===== src/rtl/spi_reg_bridge.sv =====
// SPI mode-0 slave that converts host frames into single-cycle register-file
// read/write strobes, with auto-incrementing burst addressing.
module spi_reg_bridge #(
    parameter int SYNC_STAGES = 2
) (
    input  logic       clock,
    input  logic       reset,
    input  logic       spi_sclk,
    input  logic       spi_cs_n,
    input  logic       spi_mosi,
    output logic       spi_miso,
    output logic [5:0] address,
    output logic       write_en,
    output logic [7:0] wr_data,
    output logic       read_en,
    input  logic [7:0] rd_data,
    output logic       busy,
    output logic       frame_err
);

    typedef enum logic [2:0] {
        WAIT_CS,
        IDLE,
        CMD,
        RD_ISSUE,
        RD_LOAD,
        DATA
    } state_t;

    logic [SYNC_STAGES-1:0] sclk_sync_q;
    logic [SYNC_STAGES-1:0] cs_sync_q;
    logic [SYNC_STAGES-1:0] mosi_sync_q;
    logic                   sclk_d1_q;
    logic                   cs_lvl_q;
    logic                   mosi_q;
    logic                   rise_q;
    logic                   fall_q;
    logic                   cs_rise_q;
    logic                   cs_fall_q;

    state_t     state_q;
    logic [2:0] bit_cnt_q;
    logic [6:0] rx_q;
    logic [7:0] tx_q;
    logic       rw_q;
    logic [5:0] address_q;
    logic       write_en_q;
    logic [7:0] wr_data_q;
    logic       read_en_q;
    logic       busy_q;
    logic       ferr_q;

    logic [7:0] rx_next;
    logic       active;
    logic       byte_done;

    // Synchronisers are left unreset so they keep tracking the real pins through reset.
    always_ff @(posedge clock) begin
        sclk_sync_q <= {sclk_sync_q[SYNC_STAGES-2:0], spi_sclk};
        cs_sync_q   <= {cs_sync_q[SYNC_STAGES-2:0], spi_cs_n};
        mosi_sync_q <= {mosi_sync_q[SYNC_STAGES-2:0], spi_mosi};
        sclk_d1_q   <= sclk_sync_q[SYNC_STAGES-1];
        cs_lvl_q    <= cs_sync_q[SYNC_STAGES-1];
        mosi_q      <= mosi_sync_q[SYNC_STAGES-1];
    end

    // Edge events are registered so they act one clock after detection.
    always_ff @(posedge clock) begin
        if (reset) begin
            rise_q    <= 1'b0;
            fall_q    <= 1'b0;
            cs_rise_q <= 1'b0;
            cs_fall_q <= 1'b0;
        end else begin
            rise_q    <= sclk_sync_q[SYNC_STAGES-1] & ~sclk_d1_q;
            fall_q    <= ~sclk_sync_q[SYNC_STAGES-1] & sclk_d1_q;
            cs_rise_q <= cs_sync_q[SYNC_STAGES-1] & ~cs_lvl_q;
            cs_fall_q <= ~cs_sync_q[SYNC_STAGES-1] & cs_lvl_q;
        end
    end

    assign rx_next   = {rx_q, mosi_q};
    assign active    = (state_q == CMD) || (state_q == RD_ISSUE) ||
                       (state_q == RD_LOAD) || (state_q == DATA);
    assign byte_done = rise_q && (bit_cnt_q == 3'd7) &&
                       ((state_q == CMD) || (state_q == DATA));

    always_ff @(posedge clock) begin
        if (reset) begin
            state_q    <= WAIT_CS;
            bit_cnt_q  <= 3'd0;
            tx_q       <= 8'd0;
            rw_q       <= 1'b0;
            address_q  <= 6'd0;
            write_en_q <= 1'b0;
            wr_data_q  <= 8'd0;
            read_en_q  <= 1'b0;
            busy_q     <= 1'b0;
            ferr_q     <= 1'b0;
        end else begin
            write_en_q <= 1'b0;
            read_en_q  <= 1'b0;
            ferr_q     <= 1'b0;
            busy_q     <= 1'b1;
            // Write strobe goes out with the old address; step it the cycle after.
            if (write_en_q) address_q <= address_q + 6'd1;
            if (active && rise_q) begin
                rx_q      <= rx_next[6:0];
                bit_cnt_q <= bit_cnt_q + 3'd1;
            end
            if (active && fall_q && (bit_cnt_q != 3'd0)) tx_q <= {tx_q[6:0], 1'b0};
            case (state_q)
                WAIT_CS: begin
                    if (cs_lvl_q) begin
                        state_q <= IDLE;
                        busy_q  <= 1'b0;
                    end
                end
                IDLE: begin
                    busy_q <= 1'b0;
                    if (cs_fall_q) begin
                        state_q   <= CMD;
                        busy_q    <= 1'b1;
                        bit_cnt_q <= 3'd0;
                        tx_q      <= 8'd0;
                    end
                end
                CMD: begin
                    if (byte_done) begin
                        rw_q      <= rx_next[7];
                        address_q <= rx_next[5:0];
                        if (rx_next[7]) begin
                            state_q <= DATA;
                        end else begin
                            state_q   <= RD_ISSUE;
                            read_en_q <= 1'b1;
                        end
                    end
                end
                RD_ISSUE: state_q <= RD_LOAD;
                RD_LOAD: begin
                    tx_q    <= rd_data;
                    state_q <= DATA;
                end
                DATA: begin
                    if (byte_done) begin
                        if (rw_q) begin
                            wr_data_q  <= rx_next;
                            write_en_q <= 1'b1;
                        end else begin
                            address_q <= address_q + 6'd1;
                            read_en_q <= 1'b1;
                            state_q   <= RD_ISSUE;
                        end
                    end
                end
                default: state_q <= WAIT_CS;
            endcase
            // A byte completing together with cs_n rising still gets its strobe.
            if (cs_rise_q && active) begin
                state_q <= IDLE;
                busy_q  <= 1'b0;
                ferr_q  <= (bit_cnt_q != 3'd0) && !byte_done;
            end
        end
    end

    assign spi_miso  = ~spi_cs_n & tx_q[7];
    assign address   = address_q;
    assign write_en  = write_en_q;
    assign wr_data   = wr_data_q;
    assign read_en   = read_en_q;
    assign busy      = busy_q;
    assign frame_err = ferr_q;

endmodule

===== config.mk =====
export PLATFORM = ihp-sg13g2
export DESIGN_NAME = spi_reg_bridge
export DESIGN_NICKNAME = d
export VERILOG_FILES = /design/src/rtl/spi_reg_bridge.sv
export SDC_FILE = /design/constraint.sdc
export NUM_CORES = 1
export LEC_CHECK = 0
export BUFFER_PORTS_ARGS = -buffer_cell sg13g2_buf_2
export CAP_MARGIN = 20
export CORE_MARGIN = 24
export CORE_UTILIZATION = 58
export CTS_BUF_LIST = sg13g2_buf_2
export DETAILED_ROUTE_END_ITERATION = 7
export MAX_ROUTING_LAYER = Metal4
export PLACE_DENSITY = 0.83
export SETUP_SLACK_MARGIN = 0.3
export SYNTH_ARGS = -nofsm -noshare
export SYNTH_HDL_FRONTEND = slang
export SYNTH_SLANG_ARGS = --single-unit

===== constraint.sdc =====
create_clock -name clock -period 1.4 [get_ports clock]
set_input_delay 0.07 -clock clock [delete_from_list [all_inputs] [get_ports clock]]
set_output_delay 0.07 -clock clock [all_outputs]
set_load 0.005 [all_outputs]

==> impl_metrics.ini, run 1 <==
[global_routing]
grt_start_max_net_pins = 9
grt_pass1_wl_mm = 11.9
grt_overflow = 0
grt_pass1_vias = 1950
antenna_found_initial = 0
track_usage_pct = 8.29

[floorplan]
tap_cells = 0
io_pins = 32
coreArea_um2 = 7190
rows = 22
dieWidth_um = 135
dieArea_um2 = 18100
die_h_um = 135
initial_core_util_pct = 60.7

[yosys]
avgSynthCellArea_um2 = 19.4
syn_inst = 225
synth_xor_area_share_pct = 3.33
synthSimpleGateAreaFrac_pct = 15.8
ys_seq_elements = 53
synth_area_um2 = 4360
synth_comb_area_leader = simple AND/OR/NAND/NOR gates
yosysSeqAreaShare_pct = 59.6
ys.warnings.count = 1
muxShareOfSynthArea_pct = 5.83
synth-compound-area-share_pct = 10.5
synthDistinctLibCells = 31

[routing]
routed_wirelength_mm = 7.63
first_iter_violations = 99
routed.top_layer = Metal4
drc = 0
wl_metal2_mm = 4.23
wl_metal4_um = 334
wl_per_cell_um = 21.5
dr_total_vias = 1915
wl_metal3_mm = 3.06
first_pass_iters = 4
ant_nets = 0
vias_per_cell = 5.41

[pwr]
leakage_nw = 132
power_frac_comb_pct = 3.9
ir_drop_uv = 4220
p_int_mw = 2.23
p_per_area_nw_per_um2 = 473
p_sw_uw = 372
p_sw_share_pct = 14.3
seqPwrFrac_pct = 79.3
clockPowerShare_pct = 16.8

[worst_setup_path]
setup.worst_path.start_class = register
crit_type = register to register
worstPathRequired_ns = 1.55
critPathCaptureType = register
critPathMaxFanout = 8
arrival_ns = 1.26

[timing]
worstMarginPinSlew_ns = 0.215
period_needed_ns = 1.11
finalSetupTns_ns = 0
period_share_pct = 79.5
fmax_mhz = 898
skew_ns = 0.00975
drv_fanout = 0
setup_violations = 0
grt_setup_unrepaired = yes
slew_viol_final = 0
slew_headroom_pct = 91.4
whs_ns = 0.0464
finalHoldViolCount = 0

[clocking]
cts_root_buf = buf_2
cts_max_path_buffers = 2
clk_latency_ns = 0.26
htreeDepth = 3
cts_tree = done
cts_buffers = 9
clk_pin_slew_ns = 0.08
clkSinkCount = 53

[finish]
layout-drive-gt1-share_pct = 20.9
layout_common_cells = tiehi (53), buf_2 (49), dfrbpq_1 (46), buf_1 (22), a21oi_1 (21)
final_nets = 366
fill_cells = 318
areaGrowthSynthToFinish_pct = 26.1
fin_util_pct = 76.5
final_area_um2 = 5490
antenna_cells = 0
final_common_cell = tiehi
multi_input_area_um2 = 1600
seq_area_um2 = 2610

[placed_design]
post-dp-hpwl_mm = 5.27
dpl_cell_area_um2 = 5000
place.port_buffers = 31
finalWeightedCongestion = 0.594

[status]
status = complete, no violations

[flow_run]
max_cap_viol_count = 0

[worst_hold_path]
min_path_type = primary input to register
cells in the mapped netlist:
library cell | count | area (um^2)
a21o_1 | 1 | 12.7
a21oi_1 | 24 | 218
a21oi_2 | 1 | 14.5
a221oi_1 | 1 | 14.5
a22oi_1 | 9 | 97.6
and2_1 | 5 | 45.4
and3_1 | 2 | 25.4
and4_1 | 1 | 14.5
buf_1 | 4 | 29.0
buf_2 | 1 | 9.07
buf_4 | 1 | 14.5
buf_8 | 3 | 70.8
dfrbpq_1 | 53 | 2600
inv_1 | 16 | 87.1
mux2_1 | 14 | 254
nand2_1 | 16 | 116
nand2_2 | 2 | 21.8
nand2b_1 | 12 | 109
nand3_1 | 5 | 45.4
nand3b_1 | 3 | 38.1
nand4_1 | 5 | 54.4
nor2_1 | 8 | 58.1
nor2b_1 | 5 | 45.4
nor3_1 | 7 | 63.5
nor3_2 | 1 | 16.3
nor4_1 | 2 | 21.8
o21ai_1 | 11 | 99.8
or3_1 | 1 | 12.7
tiehi | 1 | 7.26
xnor2_1 | 4 | 58.1
xor2_1 | 6 | 87.1
worst paths after layout:
kind,from,end,slack (ns),cells past startpoint
min reg2reg,sclk_sync_q[0]$_DFF_P_,sclk_sync_q[1]$_DFF_P_,0.20,0
max reg2reg,bit_cnt_q[1]$_SDFF_PP0_,address[4]$_SDFF_PP0_,0.29,6
min,rd_data[1],tx_q[1]$_SDFF_PP0_,0.05,3
max,bit_cnt_q[1]$_SDFF_PP0_,address[4]$_SDFF_PP0_,0.29,6
sequential cells by signal, summed over array words and instances, names as in the netlist, 2 cells and up:
signal       flops
address          6
cs_sync_q        2
mosi_sync_q      2
state_q          3
wr_data          8
sclk_sync_q      2
tx_q             8
bit_cnt_q        3
rx_q             7
layout make-up:
| type | instances | share of cell area [%] |
|---|---|---|
| clock inverters | 3 | 0.297 |
| repair buffers | 74 | 13.0 |
| clock buffers | 9 | 1.49 |
| multi-input cells | 146 | 29.1 |
| tie cells | 53 | 7.00 |
| inverters | 16 | 1.62 |
| flip-flops and latches | 53 | 47.5 |
cells by family (layout without fill, tap and decap cells):
family	count (synthesis)	after routing
AO/OA/AOI/OAI	47	47
flip-flops	53	53
buffers and inverters	25	102
XOR/XNOR	10	10
multiplexers	14	14
other	1	53
AND/OR/NAND/NOR	75	75
repair_timing:
| action | 4_1_cts | 5_1_grt |
|---|---|---|
| hold buffers | 9 | 1 |
| resized for setup | 12 | 17 |
| setup endpoints to repair | 21 | 32 |
| pin swaps | 2 | 12 |
| hold endpoints to repair | 9 | 1 |
| setup buffers | 7 | 11 |
power groups by stage:
stage | clock network [mW] | registers [mW] | logic [mW]
floorplan | 0 | 2.10 | 0.0493
global placement | 0 | 2.10 | 0.0713
detailed placement | 0 | 2.10 | 0.0724
CTS | 0.454 | 2.06 | 0.0907
global route | 0.511 | 2.05 | 0.113
finish | 0.437 | 2.06 | 0.102
critical path, cell delays in order, from the launching register on:
cell and delay (ns):
dfrbpq_2 0.23, and4_1 0.21, buf_2 0.15, nand2_2 0.13, buf_1 0.13, o21ai_1 0.10
a21oi_1 0.05
through the flow:
step	std cells	total power, mW	setup WS (ns)
3_3_place_gp	314	2.17	0.214
4_1_cts	342	2.60	0.285
5_1_grt	354	2.68	0.227
6_report	354	2.60	0.287
2_1_floorplan	277	2.14	0.320
3_5_place_dp	314	2.17	0.180
layer usage:
metal	vias up	global-route usage (%)
Metal1	1018	-
Metal2	842	15.9
Metal3	55	8.74
Metal4	0	0.103
Metal5	-	-
Power figures use the tool's default switching activity.
==> run 2: changes to the inputs <==
==> constraint.sdc (replaced) <==
create_clock -name clock -period 1.1 [get_ports clock]
set_input_delay 0.055 -clock clock [delete_from_list [all_inputs] [get_ports clock]]
set_output_delay 0.055 -clock clock [all_outputs]
set_load 0.005 [all_outputs]
==> run 2 against run 1 <==
Net effect: first-iteration DRC count is 65% higher; utilization rose by 4.4 points; design area is 5.8% higher; clock-buffer cell count is 1 higher; power grew 29%; largest cell class unchanged; highest routed layer unchanged.
==> impl_metrics.ini, run 2 (synthesis results as in run 1) <==
[finish]
layout-drive-gt1-share_pct = 24.0
seq_area_um2 = 2610
multi_input_area_um2 = 1630
areaGrowthSynthToFinish_pct = 33.3
antenna_cells = 0
fill_cells = 252
final_nets = 382
final_common_cell = tiehi
layout_common_cells = tiehi (53), buf_2 (51), dfrbpq_1 (46), buf_1 (27), inv_1 (19)

[global_routing]
antenna_found_initial = 0
grt_pass1_wl_mm = 12.2
grt_overflow = 0
grt_pass1_vias = 1983
grt_start_max_net_pins = 9
track_usage_pct = 8.45

[floorplan]
rows = 22
tap_cells = 0
die_h_um = 135
dieWidth_um = 135
coreArea_um2 = 7190
dieArea_um2 = 18100
io_pins = 32
initial_core_util_pct = 60.7

[flow_run]
max_cap_viol_count = 0

[timing]
skew_ns = 0.00618
final.setup.worst_slack_ns = 0.0192
worstMarginPinSlew_ns = 0.244
slew_viol_final = 0
period_share_pct = 98.3
setup_violations = 0
slew_headroom_pct = 90.3
drv_fanout = 0
fmax_mhz = 925
grt_setup_unrepaired = yes
period_needed_ns = 1.08
finalHoldViolCount = 0

[routing]
wl_metal3_mm = 3.14
first_pass_iters = 4
dr_total_vias = 1987
drc = 0
wl_metal4_um = 354
first_iter_violations = 163
wl_metal2_mm = 4.58
ant_nets = 0
wl_per_cell_um = 21.8
vias_per_cell = 5.36
routed_wirelength_mm = 8.07

[worst_hold_path]
min_to = fall_q$_SDFF_PP0_
min_path_type = primary input to register
whs_path_depth = 3
holdCritStartpoint = reset

[clocking]
clk_latency_ns = 0.27
clk_pin_slew_ns = 0.07
cts_root_buf = buf_2
htreeDepth = 3
cts_max_path_buffers = 2
clkSinkCount = 53
cts_tree = done
cts_buffers = 9

[placed_design]
finalWeightedCongestion = 0.580
dp_slack_ns = -0.110
place.port_buffers = 31
post-dp-hpwl_mm = 5.55

[worst_setup_path]
arrival_ns = 1.23
setup.worst_path.start_class = register
critPathMaxFanout = 7
rrSetupSlack_ns = 0.02
reg2reg_depth = 6
critPathCaptureType = register
crit_type = register to register
worstPathRequired_ns = 1.24
timing.rr.end = wr_data[5]$_SDFFE_PP0P_
r2r-start = rise_q$_SDFF_PP0_

[status]
status = complete, no violations

[pwr]
power.total_mw = 3.34
leakage_nw = 131
p_per_area_nw_per_um2 = 575
ir_drop_uv = 4110
run 2: cell count changes in the layout (fill, tap and decap cells not counted), sizes merged:
cell	before	now
buf	73	88
dlygate4sd3	10	12
run 2: stage by stage:
step / util [%] / std cells / hold slack, ns / cell area [um^2] / TNS, ns
after floorplan: - / 277 / 0.0872 / 4750 / 0
after global placement: 71.2 / 326 / 0.146 / 5110 / -0.390
after detailed placement: 71.2 / 326 / 0.148 / 5110 / -0.726
after CTS: 78.3 / 368 / 0.0925 / 5620 / 0
after global routing: 80.9 / 371 / 0.104 / 5810 / -0.572
final: 80.9 / 371 / 0.0968 / 5810 / 0
run 2: layout make-up:
class	instances	share of cell area, %
clock inverter	3	0.281
multi-input combinational	146	28.0
inverter	16	1.50
timing repair buffer	90	17.1
tie	53	6.62
sequential	53	44.9
clock buffer	10	1.56
run 2: repair_timing:
action / in CTS / in global routing
endpoints found under the hold margin: 13 / 0
pin swaps: 10 / 17
hold buffers: 12 / 0
setup endpoints to repair: 40 / 40
setup buffers: 17 / 3
gates resized for setup: 18 / 23
run 2: routing by layer:
metal   up-vias  share of wire, %  GRT usage (%)
Metal5        -                 0              -
Metal4        0               4.4          0.258
Metal3       67                39           8.72
Metal2      873                57           16.3
Metal1     1047                 -              -
run 2: worst max path at each step:
stage                                        from                 endpoint  slack [ns]
after floorplan                 rise_q$_SDFF_PP0_  wr_data[6]$_SDFFE_PP0P_        0.02
after global placement    state_q[2]$_SDFFE_PP0P_       tx_q[5]$_SDFF_PP0_       -0.06
after detailed placement  state_q[2]$_SDFFE_PP0P_       tx_q[7]$_SDFF_PP0_       -0.11
after CTS                 bit_cnt_q[2]$_SDFF_PP0_  wr_data[5]$_SDFFE_PP0P_        0.04
after global routing      bit_cnt_q[0]$_SDFF_PP0_  state_q[2]$_SDFFE_PP0P_       -0.04
final                           rise_q$_SDFF_PP0_  wr_data[5]$_SDFFE_PP0P_        0.02
run 2: report_power, final:
part	switching (mW)	internal [mW]
Combinational	0.0760	0.0691
Sequential	0.0156	2.61
Clock	0.385	0.188
run 2: critical path, stage by stage, from the launching register on:
cell and delay [ns]:
dfrbpq_2 0.21, and4_2 0.21, nand2_2 0.07, nor3_2 0.17
buf_4 0.17, nand2_1 0.06, a21oi_1 0.07
==> run 3: changes to the inputs <==
--- a/config.mk
+++ b/config.mk
@@ -11,9 +11,7 @@
 export CORE_UTILIZATION = 58
 export CTS_BUF_LIST = sg13g2_buf_2
 export DETAILED_ROUTE_END_ITERATION = 7
-export MAX_ROUTING_LAYER = Metal4
 export PLACE_DENSITY = 0.83
-export SETUP_SLACK_MARGIN = 0.3
 export SYNTH_ARGS = -nofsm -noshare
 export SYNTH_HDL_FRONTEND = slang
 export SYNTH_SLANG_ARGS = --single-unit
==> run 3 against run 2 <==
Net effect: hold slack improved by 0.11 ns; critical path depth unchanged; via count fell by 6.2%; clock power is 2% lower; first-iteration DRC count down 40%; sequential power hardly changed; final cell count down 2.4%; clock skew increased by 0.0029 ns; fmax up 0.22%; sequential cell count unchanged; critical path type unchanged; largest cell class unchanged; largest power group unchanged; highest routed layer is now Metal5.
==> impl_metrics.ini, run 3 (synthesis results as in run 1) <==
[finish]
final_cells = 362
fill_cells = 273
areaGrowthSynthToFinish_pct = 30.3
final_common_cell = tiehi
multi_input_area_um2 = 1620
layout-drive-gt1-share_pct = 21.0
antenna_cells = 0
layout_common_cells = tiehi (53), dfrbpq_1 (48), buf_2 (46), buf_1 (27), inv_1 (19)
seq_area_um2 = 2610
final_area_um2 = 5680
final_nets = 374
fin_util_pct = 79.1

[timing]
period_share_pct = 98.0
grt_setup_unrepaired = yes
finalHoldViolCount = 0
drv_fanout = 0
period_needed_ns = 1.08
slew_headroom_pct = 91.3
fmax_mhz = 927
worstMarginPinSlew_ns = 0.219
finalSetupTns_ns = 0
whs_ns = 0.204
slew_viol_final = 0
setup_violations = 0
skew_ns = 0.00909

[clocking]
clk_latency_ns = 0.26
cts_root_buf = buf_2
clk_pin_slew_ns = 0.08
cts_max_path_buffers = 2
cts_tree = done
cts_buffers = 9
clkSinkCount = 53
htreeDepth = 3

[worst_setup_path]
worstPathRequired_ns = 1.24
critPathCaptureType = register
arrival_ns = 1.22
r2r-start = bit_cnt_q[0]$_SDFF_PP0_
setup.worst_path.start_class = register
critPathMaxFanout = 4
startpoint = bit_cnt_q[0]$_SDFF_PP0_
crit_type = register to register

[global_routing]
track_usage_pct = 5.77
antenna_found_initial = 0
grt_start_max_net_pins = 9
grt_pass1_wl_mm = 11.7
grt_pass1_vias = 1879
grt_overflow = 0

[routing]
vias_per_cell = 5.15
first_iter_violations = 97
ant_nets = 0
wl_per_cell_um = 20.6
routed_wirelength_mm = 7.44
dr_total_vias = 1864
drc = 0
first_pass_iters = 4

[pwr]
leakage_nw = 134
ir_drop_uv = 3440
p_per_area_nw_per_um2 = 584

[floorplan]
die_h_um = 135
rows = 22
dieArea_um2 = 18100
io_pins = 32
tap_cells = 0
coreArea_um2 = 7190
initial_core_util_pct = 60.7
dieWidth_um = 135

[flow_run]
max_cap_viol_count = 0

[placed_design]
finalWeightedCongestion = 0.491
dpl_cell_area_um2 = 5150
dp_cells = 329
place.port_buffers = 31
post-dp-hpwl_mm = 5.46

[worst_hold_path]
holdCritStartpoint = mosi_sync_q[1]$_DFF_P_
min_path_type = register to register

[status]
status = complete, no violations
[run 3: cell count changes in the layout (fill, tap and decap cells not counted), sizes merged]
cell and delta:
buf -9
[run 3: timing repair]
action | in CTS | in global routing
setup buffers | 3 | 7
cloned | 0 | 0
hold buffers | 12 | 0
pin swaps | 3 | 5
hold endpoints to repair | 13 | 0
setup endpoints to repair | 13 | 21
resized for setup | 2 | 28
[run 3: metal layers]
| layer | vias up | GRT usage [%] | wire (um) |
|---|---|---|---|
| Metal3 | 24 | 8.70 | 3100 |
| Metal2 | 803 | 15.1 | 4230 |
| Metal1 | 1035 | - | - |
| Metal4 | 2 | 0 | 105 |
| Metal5 | - | 0 | 7 |
[run 3: worst max-delay path: stages, from the launching register on]
cell and delay (ns):
dfrbpq_2 0.23, and4_2 0.21, nand4_1 0.15, buf_2 0.13
a21oi_2 0.08, xnor2_1 0.10, a21oi_1 0.07
[run 3: final timing paths]
kind,cells after the start,endpoint,slack (ns)
setup reg to reg,6,address[5]$_SDFF_PP0_,0.02
setup / recovery,6,address[5]$_SDFF_PP0_,0.02
hold reg to reg,0,mosi_q$_DFF_P_,0.20
hold / removal,0,mosi_q$_DFF_P_,0.20
[run 3: area by class of cell]
cell class              count  share of cell area (%)
clock buffers               9                    1.44
clock inverters             3                   0.287
tie cells                  53                    6.77
repair buffers             82                    15.5
inverters                  16                    1.53
multi-input cells         146                    28.6
flip-flops and latches     53                    45.9
[run 3: per-stage QoR]
stage / total power [mW] / setup slack (ns)
finish: 3.32 / 0.0216
global route: 3.40 / -0.0378
CTS: 3.32 / 0.0000518
detailed placement: 2.77 / -0.0964
global placement: 2.77 / -0.0493
floorplan: 2.73 / 0.0197
[run 3: power by group]
group          switching (mW)  internal (mW)
registers              0.0128           2.60
clock network           0.393          0.171
logic                  0.0741         0.0631
total                   0.479           2.84
